File: config.mk
export PLATFORM = asap7
export DESIGN_NAME = alu_controller
export DESIGN_NICKNAME = d
export VERILOG_FILES = /design/src/rtl/alu_controller.sv
export SDC_FILE = /design/constraint.sdc
export NUM_CORES = 1
export LEC_CHECK = 0
export ABC_AREA = 1
export BUFFER_PORTS_ARGS = -buffer_cell BUFx2_ASAP7_75t_R
export CORE_AREA = 1.5 1.5 40.6 40.8
export CORNER = BC
export DETAILED_ROUTE_END_ITERATION = 7
export DIE_AREA = 0 0 42.1 42.3
export GPL_ROUTABILITY_DRIVEN = 0
export PLACE_DENSITY = 0.48
export SETUP_SLACK_MARGIN = 5.0
export SKIP_LAST_GASP = 1
export SYNTH_ARGS = -nofsm -noshare
export SYNTH_HDL_FRONTEND = slang
export SYNTH_SLANG_ARGS = --single-unit
File: constraint.sdc
# times in ps, capacitances in fF
create_clock -name clock -period 3610 [get_ports clock]
set_input_delay 722 -clock clock [delete_from_list [all_inputs] [get_ports clock]]
set_output_delay 722 -clock clock [all_outputs]
set_load 10 [all_outputs]
File: src/rtl/alu_controller.sv
// Command sequencer for the 5x5 matrix ALU: accepts one operation, drives the
// ALU for as long as the opcode needs, and returns result/overflow/error.
module alu_controller #(
  parameter int MUL_TIMEOUT = 32
) (
  input  logic         clock,
  input  logic         reset,
  input  logic         cmd_valid,
  output logic         cmd_ready,
  input  logic [2:0]   cmd_opcode,
  input  logic [199:0] cmd_A,
  input  logic [199:0] cmd_B,
  input  logic [7:0]   cmd_f,
  output logic         rsp_valid,
  input  logic         rsp_ready,
  output logic [199:0] rsp_C,
  output logic         rsp_overflow,
  output logic [1:0]   rsp_error,
  output logic         busy,
  output logic [199:0] alu_A,
  output logic [199:0] alu_B,
  output logic [7:0]   alu_f,
  output logic [2:0]   alu_opcode,
  input  logic [199:0] alu_C,
  input  logic         alu_overflow,
  input  logic         alu_done
);

  localparam logic [1:0] IDLE  = 2'd0;
  localparam logic [1:0] ISSUE = 2'd1;
  localparam logic [1:0] WAIT  = 2'd2;
  localparam logic [1:0] RESP  = 2'd3;

  localparam logic [2:0] OP_NONE = 3'b000;
  localparam logic [2:0] OP_MUL  = 3'b011;
  localparam logic [2:0] OP_DET  = 3'b111;

  localparam logic [1:0] ERR_OK      = 2'b00;
  localparam logic [1:0] ERR_ILLEGAL = 2'b01;
  localparam logic [1:0] ERR_TIMEOUT = 2'b10;

  localparam int CW = (MUL_TIMEOUT < 1) ? 1 : $clog2(MUL_TIMEOUT + 1);
  localparam logic [CW-1:0] TMO  = CW'(MUL_TIMEOUT);
  localparam logic [CW-1:0] CMAX = '1;

  logic [1:0]    state;
  logic [2:0]    op_q;
  logic [199:0]  a_q;
  logic [199:0]  b_q;
  logic [7:0]    f_q;
  logic [CW-1:0] cnt;
  logic [CW-1:0] cnt_inc;
  logic          capture;

  // Saturating increment: the counter must never wrap back below the limit.
  assign cnt_inc = (cnt == CMAX) ? cnt : cnt + CW'(1);

  // Non-multiply ops complete in their first WAIT cycle; done wins over timeout.
  assign capture = (op_q != OP_MUL) || alu_done;

  always_ff @(posedge clock or posedge reset) begin
    if (reset) begin
      state        <= IDLE;
      op_q         <= '0;
      a_q          <= '0;
      b_q          <= '0;
      f_q          <= '0;
      cnt          <= '0;
      rsp_C        <= '0;
      rsp_overflow <= 1'b0;
      rsp_error    <= ERR_OK;
    end else begin
      case (state)
        IDLE: begin
          if (cmd_valid) begin
            op_q <= cmd_opcode;
            a_q  <= cmd_A;
            b_q  <= cmd_B;
            f_q  <= cmd_f;
            if (cmd_opcode == OP_NONE || cmd_opcode == OP_DET) begin
              rsp_C        <= '0;
              rsp_overflow <= 1'b0;
              rsp_error    <= ERR_ILLEGAL;
              state        <= RESP;
            end else begin
              cnt   <= '0;
              state <= ISSUE;
            end
          end
        end
        ISSUE: state <= WAIT;
        WAIT: begin
          if (capture) begin
            rsp_C        <= alu_C;
            rsp_overflow <= alu_overflow;
            rsp_error    <= ERR_OK;
            state        <= RESP;
          end else begin
            cnt <= cnt_inc;
            if (cnt_inc >= TMO) begin
              rsp_C        <= '0;
              rsp_overflow <= 1'b0;
              rsp_error    <= ERR_TIMEOUT;
              state        <= RESP;
            end
          end
        end
        RESP: if (rsp_ready) state <= IDLE;
        default: state <= IDLE;
      endcase
    end
  end

  assign cmd_ready  = (state == IDLE) && !reset;
  assign busy       = (state != IDLE);
  assign rsp_valid  = (state == RESP);
  assign alu_opcode = (state == ISSUE || state == WAIT) ? op_q : OP_NONE;
  assign alu_A      = a_q;
  assign alu_B      = b_q;
  assign alu_f      = f_q;

endmodule

* After elaboration in Yosys (flattened, before gate mapping)
Index checks and enable logic that the tools add are counted. W data, S select, Z words.
Cells by class: equality and inequality tests 12, reduce and logical (&&, ||, !) cells 13, add/sub/neg operators 1, multipliers 0, muxes and demuxes 27, $lt $le $gt $ge 1, divide/modulo/power cells 0, shift-type cells 0, bitwise operators 0
Operator list (count):
- $mux W200 | 4
- $pmux W200 S2 | 1
- $mux W6 | 4
- $mux W2 | 9
- $pmux W6 S2 | 1
- $ne A2 B2 Y1 const B | 4
- $pmux W2 S4 | 1
- $reduce_and A4 Y1 | 2
- $add A6 B1 Y6 const B | 1
- $eq A6 B6 Y1 const B | 1
- $ge A6 B6 Y1 const B | 1
- $eq A2 B2 Y1 const B | 2
- $mux W1 | 4
- $pmux W2 S2 | 1
- $reduce_bool A2 Y1 | 2
- $eq A3 B3 Y1 const B | 1
- $logic_not A3 Y1 | 1
- $logic_or A1 B1 Y1 | 3
- $mux W3 | 1
- $ne A3 B2 Y1 const B | 1
- $ne A3 B3 Y1 const B | 1
- $reduce_and A3 Y1 | 1
- $eq A2 B1 Y1 const B | 1
- $logic_not A2 Y1 | 1
- 5 further kinds | 5
Storage, ports and cells: register bits 622, memories kept 0, output and inout bits 617, bits in writable memories 0, word-level logic and storage cells 63, latch bits 0, input port bits 617, memory bits (read-only) 0

* Depth between registers and ports, before layout
Gate-level depths: netlist (run 1).
word-level depth 6, mapped depth 9, mapped depth without buffers 6

* Worst setup path before layout (run 1)
No wires, ideal clock.
kind input -> output, start input reset, end output cmd_ready, arrival time 751.4 ps, path buffers 0, data required time 2888.0 ps, setup slack 2136.6 ps, cell stages on the path 1, path through NOR2x1
On the way: cells in the longest elaborated chain, start to end 2
Ends and longest elaborated chain:
- from (decl) | RTL line 7 | input logic reset,
- $logic_not A1 Y1 | RTL line 114 | assign cmd_ready = (state == IDLE) && !reset;
- $logic_and A1 B1 Y1 | RTL line 114
- to (decl) | RTL line 9 | output logic cmd_ready,
No other way between the ends.

* Worst setup path in the final report (run 1)
Ends and elaborated chain as after synthesis.

==> results of run 1 <==
-- state kept, by name, summed over array words and instances (netlist names) --
name / cells
alu_A: 200
rsp_error: 2
state: 2
rsp_overflow: 1
op_q: 3
alu_f: 8
alu_B: 200
cnt: 6
rsp_C: 200
-- synth_stat cells, drive strengths merged --
cell / n
XOR2: 3
AND2: 4
NAND2: 214
NOR2: 18
BUF: 182
INV: 635
XNOR2: 1
AND3: 408
NAND3: 1
DFFASRHQN: 622
TIEHI: 1
AO21: 417
OAI21: 216
AOI21: 8
-- area by class of cell --
class / count / share of cell area (%)
Clock inverter: 5 / 0.123
Multi-Input combinational cell: 1290 / 22.6
Clock buffer: 63 / 3.05
Inverter: 635 / 5.25
Tap cell: 363 / 1.99
Sequential cell: 622 / 44.3
Tie cell: 622 / 5.11
Timing Repair Buffer: 1261 / 17.6
-- path summary, 6_finish.rpt --
path                       depth (start not counted)       start  slack [ps]    endpoint
setup / recovery                                   3       reset        2114   cmd_ready
hold / removal                                     1  rsp_C[170]          38  rsp_C[170]
setup reg to reg                                   7    state[1]        3106   alu_A[10]
hold reg to reg                                    1  rsp_C[170]          38  rsp_C[170]
max in group asynchronous                          4       reset        2684  rsp_C[143]
min in group asynchronous                          2       reset         667  alu_A[195]
-- report_power, final --
group          switching [µW]  leakage, µW  internal, µW  total (µW)
registers                57.7       0.0703           423         481
clock network            97.9       0.0163           126         224
logic                     711        0.145           263         974
-- through the flow --
step | hold WS (ps) | setup WS (ps) | total power (µW) | area [µm²]
final | 37.9 | 2114 | 1680 | 532
after global routing | 38.5 | 2113 | 1730 | 532
after global placement | 37.8 | 2114 | 1470 | 515
after CTS | 38.2 | 2114 | 1690 | 532
after detailed placement | 38.0 | 2115 | 1470 | 515
after floorplan | 36.9 | 1688 | 1280 | 429
-- per-layer routing --
layer  global-route usage (%)  share of wire, %  up-vias  routed length (µm)
M2                       19.5                35    17418                5020
M1                          -                 -    11305                   -
M6                          0             0.048        2                   7
M3                       14.9                38     2475                5520
M4                       7.08                17      777                2450
M5                       5.66                10       28                1510
M7                          0                 0        -                   0
-- worst reg2reg max path: stages, from the launching register on --
cell and delay (ps):
DFFASRHQNx1 69, NAND2x2 39, INVx6 27, NAND2x2 54
BUFx6f 46, BUFx16f 69, BUFx3 102, AO21x1 82
-- cell families after synthesis --
logic type,count (synthesis),synth area share [%]
AOI/OAI and AO/OA,641,15.6
xor gates and xnor gates,4,0.160
buffers and inverters,817,11.4
DFF,622,58.7
other,1,0.0109
and+or+nand+nor,645,14.2
==> reports/summary.txt, run 1 <==
========================================================================================
Post-cts resize count                                                                  0
RSZ-0062 raised after global routing                                               false
Fin util                                                                           34.8%
Total GRT Usage                                                                    9.35%
TritonCTS clock tree                                                                done
Fillcell total                                                                      7874
Floorplan die height                                                             42.3 µm
Yosys top cell by area                                                       DFFASRHQNx1
Multi-input gate area in the final layout                                        120 µm²
Buffers from clock root to sink, at most                                               3
Initial drt markers                                                                  695
Antenna diode instance count                                                           0
Area growth syn-to-layout                                                          32.5%
Average footprint of a synthesized cell                                        0.147 µm²
Type of element capturing the critical path                                   output pin
Leakage power total                                                             0.232 µW
Cell at the slowest stage of the critical path                                     BUFx2
Gate family responsible for the most delay along the worst path             buffers and inverters
Gate count of the mapped netlist                                                    2730
Count of placed standard cells including taps                                       4791
Hold Fails Final Rpt                                                                   0
Number of routed nets with antenna violations                                          0
Launching element type of the critical path                                    input pin
Via count of the first global-routing pass                                         28160
Final worst path period need                                                     1496 ps
Setup Total Neg Slack                                                               0 ps
Fin Clk Skew                                                                     8.27 ps
I/O pins                                                                            1234
Vias per cell                                                                       6.58
Clock-pin slew on the worst setup and hold paths                                   20 ps
Finished Layout Cells                                                               4861
H-tree depth                                                                           2
Initial DRT Pass Iterations                                                            4
Count of port buffers added during placement                                        1233
Routed WL                                                                        14.5 mm
Data arrival time at the worst-slack endpoint                                     774 ps
Total standard cell area after synthesis                                         402 µm²
Power density over the cells                                                 3150 nW/µm²
Relative slew slack                                                               -3.28%
Synth warn                                                                             1
Highest-count cells in the layout ignoring fill and taps                    1238 x BUFx2, 630 x INVx1, 622 x DFFASRHQNx1, 622 x TIEHIx1, 417 x AO21x1
Worst path max stage delay                                                         27 ps
Slew at the pin closest to its max-slew limit                                     330 ps
Wire length of the first global-routing pass                                     19.9 mm
Max_cap viols                                                                          0
Kind of critical path                                                          in -> out
Biggest area contributors in the synthesized netlist                        DFFASRHQNx1 59%, AO21x1 9.1%, AND3x1 8.9%
Flop and latch count out of synthesis                                                622
Number of DRC violations after detailed routing                                        0
Portion of the clock cycle consumed by the worst path in the final layout          41.4%
Starting density of the core                                                       26.3%
CTS Hold Bufs                                                                          0
Row count                                                                            145
Result of the run                                                           complete, but fails checks
Overall overflow remaining after global route                                          0
Average wire length per cell after detail routing                                2.98 µm
Setup repair bufs after CTS                                                            0
CTS Sinks                                                                            622
Vias                                                                               32005
Number of buffers created by CTS                                                      38
Share of final-layout standard cells stronger than drive strength 1                30.0%
Area share of the leading cell type in the synthesized netlist                     58.7%
Die Span X                                                                       42.1 µm
CP Data Required Time                                                            2888 ps
Maximum vdd ir drop                                                             0.687 mV
Clock latency reported for the late side of the worst-skew pair                    75 ps
Maximum clock frequency                                                        0.669 GHz
HP Class                                                                      reg -> reg
Final setup violation count                                                            0
Most common library cell in the layout ignoring fill and taps                      BUFx2
Largest net degree at the start of global routing                                    160
HPWL Detailed                                                                    11.1 mm
Area of the die                                                                 1780 µm²
Portion of the post-synthesis area used by sequential elements                     58.7%
Number of unique standard cell types used by synthesis                                20
Crit Path Max Fanout                                                                   2
Number of buffers and inverters on the critical path                                   2
Critical-path cell list                                                     BUFx2 -> NOR2x1 -> BUFx2
Pins Over Slew Limit                                                                  23
Clock root buffer                                                                  BUFx8
Violations in the final reports                                             max-slew violations
Storage element area                                                             236 µm²
Net count of the finished layout                                                    5087
Cell repeated most along the worst path                                            BUFx2
Area of the core                                                                1530 µm²
========================================================================================
No activity file was read; power rests on OpenSTA's default activity.
==> run 2: changes to the inputs <==
--- a/config.mk
+++ b/config.mk
@@ -5,14 +5,14 @@
 export SDC_FILE = /design/constraint.sdc
 export NUM_CORES = 1
 export LEC_CHECK = 0
-export ABC_AREA = 1
+export ABC_AREA = 0
 export BUFFER_PORTS_ARGS = -buffer_cell BUFx2_ASAP7_75t_R
-export CORE_AREA = 1.5 1.5 40.6 40.8
+export CORE_AREA = 1.5 1.5 40.8 41
 export CORNER = BC
 export DETAILED_ROUTE_END_ITERATION = 7
-export DIE_AREA = 0 0 42.1 42.3
+export DIE_AREA = 0 0 42.3 42.5
 export GPL_ROUTABILITY_DRIVEN = 0
-export PLACE_DENSITY = 0.48
+export PLACE_DENSITY = 0.46
 export SETUP_SLACK_MARGIN = 5.0
 export SKIP_LAST_GASP = 1
 export SYNTH_ARGS = -nofsm -noshare
==> constraint.sdc (replaced) <==
# times in ps, capacitances in fF
create_clock -name clock -period 1440 [get_ports clock]
set_input_delay 288 -clock clock [delete_from_list [all_inputs] [get_ports clock]]
set_output_delay 288 -clock clock [all_outputs]
set_load 10 [all_outputs]
==> run 2 against run 1 <==
  * The flow still finishes with violations (max-slew violations)
  * Die area grew 0.95%
  * Sequential share of layout area grew 1.3 points
  * Clock-buffer cell count shrank 3
  * Critical path depth is the same
  * Via count shrank 5.8%
  * Flip-flop and latch count is the same
  * Critical path type unchanged
  * Routed wire length grew 2.4%
  * First-iteration DRC count grew 2.3%
  * Power grew to 2.7 times the previous value
  * Cell count shrank 4.9%
==> reports/summary.txt, run 2 <==
========================================================================================
Result of the run                                                           complete, but fails checks
Violations in the final reports                                             max-slew violations
Via count of the first global-routing pass                                         26886   -4.5%
Floorplan die height                                                             42.5 µm   +0.47%
Buffers from clock root to sink, at most                                               3   unchanged
Data arrival time at the worst-slack endpoint                                     344 ps   -430 ps
Area of the die                                                                 1800 µm²   +0.95%
Gate count of the mapped netlist                                                    2476   -9.3%
Fin util                                                                           33.7%   -1.1 points
Comb pwr share                                                                     60.4%   +2.4 points
H-tree depth                                                                           2   unchanged
Final worst path period need                                                      632 ps
Portion of the post-synthesis area used by sequential elements                     61.6%   +2.9 points
Highest-count cells in the layout ignoring fill and taps                    1237 x BUFx2, 622 x DFFASRHQNx1, 622 x TIEHIx1
Setup repair bufs after CTS                                                            0   unchanged
Vias per cell                                                                       6.52   -0.99%
Portion of the clock cycle consumed by the worst path in the final layout          43.9%
Net count of the finished layout                                                    4848   -4.7%
Library cell with the highest instance count after synthesis                 DFFASRHQNx1
List of most frequent post-synthesis cells                                  622 x DFFASRHQNx1, 620 x INVx1, 414 x OR2x2
Launching element type of the critical path                                    input pin
Placed Instance Area                                                             500 µm²   -2.9%
Number of DRC violations after detailed routing                                        0   unchanged
Share of final-layout standard cells stronger than drive strength 1                50.8%   +21 points
Number of unique standard cell types used by synthesis                                26   +30%
Wire length of the first global-routing pass                                     20.1 mm   +0.78%
Leakage power total                                                             0.245 µW   +5.8%
Post-route cell area                                                             518 µm²   -2.8%
Starting density of the core                                                       24.9%   -1.4 points
Switching fraction of total power                                                  47.6%   -4.0 points
Fraction of power consumed by sequential logic                                     27.3%   -1.3 points
Hold Fails Final Rpt                                                                   0   unchanged
Synth warn                                                                             1   unchanged
Area growth syn-to-layout                                                          35.2%
Post-cts resize count                                                                  0   unchanged
Most used DFF post-synth                                                     DFFASRHQNx1
Relative slew slack                                                               -4.47%   -1.2 points
Count of port buffers added during placement                                        1233   unchanged
M2 layer wirelength in the final routing                                         4.84 mm   -3.6%
Clock latency reported for the late side of the worst-skew pair                    74 ps   about the same
HP Class                                                                      reg -> reg
Fin Clk Skew                                                                     8.41 ps   +0.145 ps
CTS Sinks                                                                            622   unchanged
Maximum vdd ir drop                                                              1.81 mV   +160%
Amount of wire on M4 after detailed routing                                      2.41 mm   -1.6%
RSZ-0062 raised after global routing                                               false
Initial drt markers                                                                  711   +2.3%
HPWL Detailed                                                                    11.4 mm   +3.1%
Count of placed standard cells including taps                                       4552   -5.0%
Flop and latch count out of synthesis                                                622   unchanged
Min setup slack post-route                                                        808 ps   -1306 ps
Slew at the pin closest to its max-slew limit                                     334 ps   +3.84 ps
Vias                                                                               30136   -5.8%
Worst slack at placement                                                          809 ps   -1306 ps
P_int                                                                            2390 µW   +190%
Die Span X                                                                       42.3 µm   +0.48%
TritonCTS clock tree                                                                done
Largest net degree at the start of global routing                                    148   -7.5%
Clock root buffer                                                                  BUFx8
Overall overflow remaining after global route                                          0   unchanged
Max_cap viols                                                                          0   unchanged
Total GRT Usage                                                                    9.47%   +0.12 points
Share of flip-flops with an asynchronous set or reset                               100%   unchanged
Pins Over Slew Limit                                                                  19   -17%
Number of buffers created by CTS                                                      38   unchanged
Initial DRT Pass Iterations                                                            5   +1
Maximum clock frequency                                                         1.58 GHz
Setup Total Neg Slack                                                               0 ps   unchanged
CTS Hold Bufs                                                                          0   unchanged
Number of routed nets with antenna violations                                          0   unchanged
Type of element capturing the critical path                                   output pin
Area of the core                                                                1540 µm²   +0.55%
Area share of the leading cell type in the synthesized netlist                     61.6%   +2.9 points
Biggest area contributors in the synthesized netlist                        DFFASRHQNx1 62%, OA21x2 11%, OR2x2 9.5%
Clock-pin slew on the worst setup and hold paths                                   17 ps   -3 ps
Clock share of power                                                               12.3%   -1.1 points
Kind of critical path                                                          in -> out
Routed WL                                                                        14.9 mm   +2.4%
Row count                                                                            145   unchanged
Crit Path Max Fanout                                                                   2   unchanged
Antenna diode instance count                                                           0   unchanged
WL M3                                                                            5.91 mm   +7.0%
Finished Layout Cells                                                               4623   -4.9%
Average footprint of a synthesized cell                                        0.155 µm²   +5.1%
Average wire length per cell after detail routing                                3.21 µm   +7.7%
I/O pins                                                                            1234   unchanged
Total standard cell area after synthesis                                         383 µm²   -4.7%
Most common library cell in the layout ignoring fill and taps                      BUFx2
Final setup violation count                                                            0   unchanged
CP Data Required Time                                                            1152 ps   -1736 ps
Yosys top cell by area                                                       DFFASRHQNx1
Power density over the cells                                                 8820 nW/µm²   +180%
NetSw                                                                            2170 µW   +150%
========================================================================================
## run 2: cell count changes in the layout (fill, tap and decap cells not counted), sizes merged, moves of 207 or more
cell / delta
AND3: -406
OAI21: -211
OA21: +412
OR2: +414
AO21: -414
NAND2: -207
## run 2: final cells by class
type	instances	area, µm²
clock buffer	60	15.8
clock inverter	9	1.50
fill	7637	1020
inverter	620	27.2
multi-input combinational	1074	107
sequential	622	236
tap	363	10.6
tie	622	27.2
timing repair buffer	1253	92.5
## run 2: power groups by stage
stage	clock network, µW	logic [µW]	registers, µW
5_1_grt	593	2850	1260
6_report	564	2760	1250
3_3_place_gp	0	2770	1260
3_5_place_dp	0	2770	1260
4_1_cts	575	2780	1250
2_1_floorplan	0	2220	1270
## run 2: metrics by stage
| step | total power (µW) | hold WS (ps) |
|---|---|---|
| final | 4570 | 44.0 |
| after global routing | 4700 | 45.7 |
| after CTS | 4600 | 43.9 |
| after detailed placement | 4030 | 43.7 |
| after global placement | 4030 | 43.9 |
| after floorplan | 3490 | 41.9 |
## run 2: worst max-delay path: stages
cell	delay [ps]
BUFx2	17
NOR2x1	10
BUFx2	27
## run 2: per-layer routing
layer	vias up	global-route usage, %	share of wire, %
M1	10629	-	-
M4	797	7.56	16
M3	2334	16.0	40
M5	2	6.06	11
M7	-	0	0
M2	16374	18.0	33
M6	0	0	0.020
## run 2: cells by family after synthesis
group                  share of synthesized area [%]
flip-flops                                      61.6
buffers and inverters                           10.5
AO/OA/AOI/OAI                                   17.7
other                                         0.0114
XOR/XNOR                                      0.0838
AND/OR/NAND/NOR                                 10.1
## run 2: final timing paths
check / startpoint / end / slack, ps / cells past startpoint
min reg2reg: rsp_error[0] / rsp_error[0] / 44 / 1
min in group asynchronous: reset / rsp_C[109] / 244 / 2
max: reset / cmd_ready / 808 / 3
max reg2reg: state[0] / alu_B[43] / 993 / 5
min: rsp_error[0] / rsp_error[0] / 44 / 1
max in group asynchronous: reset / alu_B[136] / 934 / 4
==> run 3: changes to the inputs <==
--- a/config.mk
+++ b/config.mk
@@ -12,7 +12,7 @@
 export DETAILED_ROUTE_END_ITERATION = 7
 export DIE_AREA = 0 0 42.3 42.5
 export GPL_ROUTABILITY_DRIVEN = 0
-export PLACE_DENSITY = 0.46
+export PLACE_DENSITY = 0.47
 export SETUP_SLACK_MARGIN = 5.0
 export SKIP_LAST_GASP = 1
 export SYNTH_ARGS = -nofsm -noshare
==> constraint.sdc (replaced) <==
# times in ps, capacitances in fF
create_clock -name clock -period 526 [get_ports clock]
set_input_delay 105.2 -clock clock [delete_from_list [all_inputs] [get_ports clock]]
set_output_delay 105.2 -clock clock [all_outputs]
set_load 10 [all_outputs]
==> run 3 against run 2 <==
  * The flow now finishes without violations
  * Largest power group unchanged
  * Cell count grew 0.19%
  * Largest cell class unchanged
  * Sequential power grew to 2.7 times the previous value
  * Clock power increased by 150%
==> reports/summary.txt, run 3 (same netlist as run 2, synthesis figures left out) <==
========================================================================================
Result of the run                                                           finished, final reports clean
Launching element type of the critical path                                         flop
Slew at the pin closest to its max-slew limit                                     272 ps   -62.6 ps
Pins Over Slew Limit                                                                   0   -19
Worst path max stage delay                                                         75 ps   +48 ps
Routed WL                                                                        15.0 mm   +1.2%
Crit Path Max Fanout                                                                  12   +10
Gate family responsible for the most delay along the worst path               flip-flops
Maximum vdd ir drop                                                              5.43 mV   +200%
Number of buffers created by CTS                                                      37   -2.6%
Starting density of the core                                                       24.9%   unchanged
Die Span X                                                                       42.3 µm   unchanged
RSZ-0062 raised after global routing                                               false
Worst-case reg-to-reg path depth                                                       4   -1
Hold Worst Slack                                                                 37.5 ps   -6.41 ps
Maximum clock frequency                                                         2.99 GHz
Cell at the slowest stage of the critical path                               DFFASRHQNx1
Critical R2R Capture                                                           alu_B[71]
Vias per cell                                                                       6.54   +0.36%
Antenna diode instance count                                                           0   unchanged
Fillcell total                                                                      7624   -0.17%
HP Class                                                                       in -> reg
Power density over the cells                                                23900 nW/µm²   +170%
Hold Fails Final Rpt                                                                   0   unchanged
Amount of wire on M4 after detailed routing                                      2.53 mm   +4.7%
Setup repair bufs after CTS                                                            0   unchanged
H-tree depth                                                                           2   unchanged
Number of routed nets with antenna violations                                          0   unchanged
Floorplan die height                                                             42.5 µm   unchanged
Clock-pin slew on the worst setup and hold paths                                   21 ps   +4 ps
HPWL Detailed                                                                    11.7 mm   +2.4%
Count of port buffers added during placement                                        1233   unchanged
Initial DRT Pass Iterations                                                            4   -1
Clock latency reported for the late side of the worst-skew pair                    74 ps   about the same
Row count                                                                            145   unchanged
Portion of the clock cycle consumed by the worst path in the final layout          63.6%
Net count of the finished layout                                                    4864   +0.33%
Total GRT Usage                                                                    9.56%   +0.096 points
Most common library cell in the layout ignoring fill and taps                      BUFx2
CTS Hold Bufs                                                                          0   unchanged
CP Data Required Time                                                             421 ps   -731 ps
Via count of the first global-routing pass                                         26900   +0.052%
TritonCTS clock tree                                                                done
CTS Sinks                                                                            622   unchanged
Relative slew slack                                                                15.1%   +20 points
Area growth syn-to-layout                                                          35.0%
Post-cts resize count                                                                  0   unchanged
Count of placed standard cells including taps                                       4569   +0.37%
Overall overflow remaining after global route                                          0   unchanged
Type of element capturing the critical path                                   output pin
Setup crit start                                                                state[0]
Reg2Reg Launch Point                                                            state[0]
Data arrival time at the worst-slack endpoint                                     229 ps   -115 ps
Kind of critical path                                                         reg -> out
Final worst path period need                                                      334 ps
Initial drt markers                                                                  844   +19%
Average wire length per cell after detail routing                                3.25 µm   +0.98%
Setup Total Neg Slack                                                               0 ps   unchanged
Final setup violation count                                                            0   unchanged
Reg2Reg Setup Slack                                                               195 ps   -798 ps
Largest net degree at the start of global routing                                    203   +37%
WL M3                                                                            5.94 mm   +0.61%
Wire length of the first global-routing pass                                     20.2 mm   +0.66%
Number of instances on the worst hold path                                             2   +1
Number of DRC violations after detailed routing                                        0   unchanged
CP Depth                                                                               3   unchanged
Fin util                                                                           33.6%   -0.042 points
Critical-path cell list                                                     NAND2x1 -> NOR2x1 -> BUFx2
Vias                                                                               30303   +0.55%
Buffers from clock root to sink, at most                                               3   unchanged
Leakage power total                                                             0.244 µW   -0.23%
Max_cap viols                                                                          0   unchanged
End of the critical path                                                       cmd_ready
Area of the die                                                                 1800 µm²   unchanged
Area of the core                                                                1540 µm²   unchanged
Highest-count cells in the layout ignoring fill and taps                    1240 x BUFx2, 622 x DFFASRHQNx1, 622 x TIEHIx1
M2 layer wirelength in the final routing                                         4.90 mm   +1.3%
Fin Clk Skew                                                                     6.27 ps   -2.15 ps
Finished Layout Cells                                                               4632   +0.19%
Clock root buffer                                                                  BUFx8
Share of final-layout standard cells stronger than drive strength 1                50.9%   +0.10 points
Number of buffers and inverters on the critical path                                   1   -1
I/O pins                                                                            1234   unchanged
========================================================================================
run 3: changes by cell type in the layout (fill, tap and decap cells not counted), moves of 3 or more:
cell,before,now
BUFx3,11,20
BUFx12,8,3
BUFx16f,38,34
BUFx2,1237,1240
BUFx6f,7,15
run 3: how the worst min path moves through the flow:
stage                               to  slack (ps)         start
after floorplan           rsp_error[0]          42  rsp_error[0]
after global placement       rsp_C[34]          46     rsp_C[34]
after detailed placement    rsp_C[177]          46    rsp_C[177]
after CTS                   alu_B[164]          29    cmd_B[164]
after global routing        alu_A[108]          31    cmd_A[108]
final                       rsp_C[199]          38    alu_C[199]
run 3: final cells by class:
| type | instances | area (µm²) | share of cell area, % |
|---|---|---|---|
| flip-flops and latches | 622 | 236 | 45.6 |
| multi-input cells | 1074 | 107 | 20.7 |
| repair buffers | 1270 | 94.5 | 18.3 |
| inverters | 620 | 27.3 | 5.27 |
| tie cells | 622 | 27.2 | 5.26 |
| clock buffers | 54 | 13.6 | 2.63 |
| well taps | 363 | 10.6 | 2.05 |
| clock inverters | 7 | 1.06 | 0.206 |
run 3: layer usage:
| layer | GRT usage, % | vias to the layer above | part of all wire [%] |
|---|---|---|---|
| M1 | - | 10654 | - |
| M2 | 18.2 | 16479 | 33 |
| M3 | 16.1 | 2379 | 40 |
| M4 | 7.81 | 791 | 17 |
| M5 | 5.99 | 0 | 11 |
| M6 | 0 | 0 | 0 |
| M7 | 0 | - | 0 |
run 3: worst reg2reg max path, stage by stage, from the launching register on:
cell and delay (ps):
DFFASRHQNx1 75, NAND2x1 42, OR2x6 36, BUFx6f 81, OA21x2 81
run 3: stage by stage:
step	power [µW]	area (µm²)	setup slack [ps]
after detailed placement	11100	502	180
after global routing	12700	517	179
final	12400	517	192
after floorplan	9540	410	25.1
after global placement	11000	502	182
after CTS	12400	516	184
run 3: power by group:
group / switching (µW) / internal [µW] / leakage (µW)
Clock: 665 / 724 / 0.0138
Combinational: 5000 / 2570 / 0.156
Sequential: 272 / 3140 / 0.0741
Total: 5940 / 6430 / 0.244
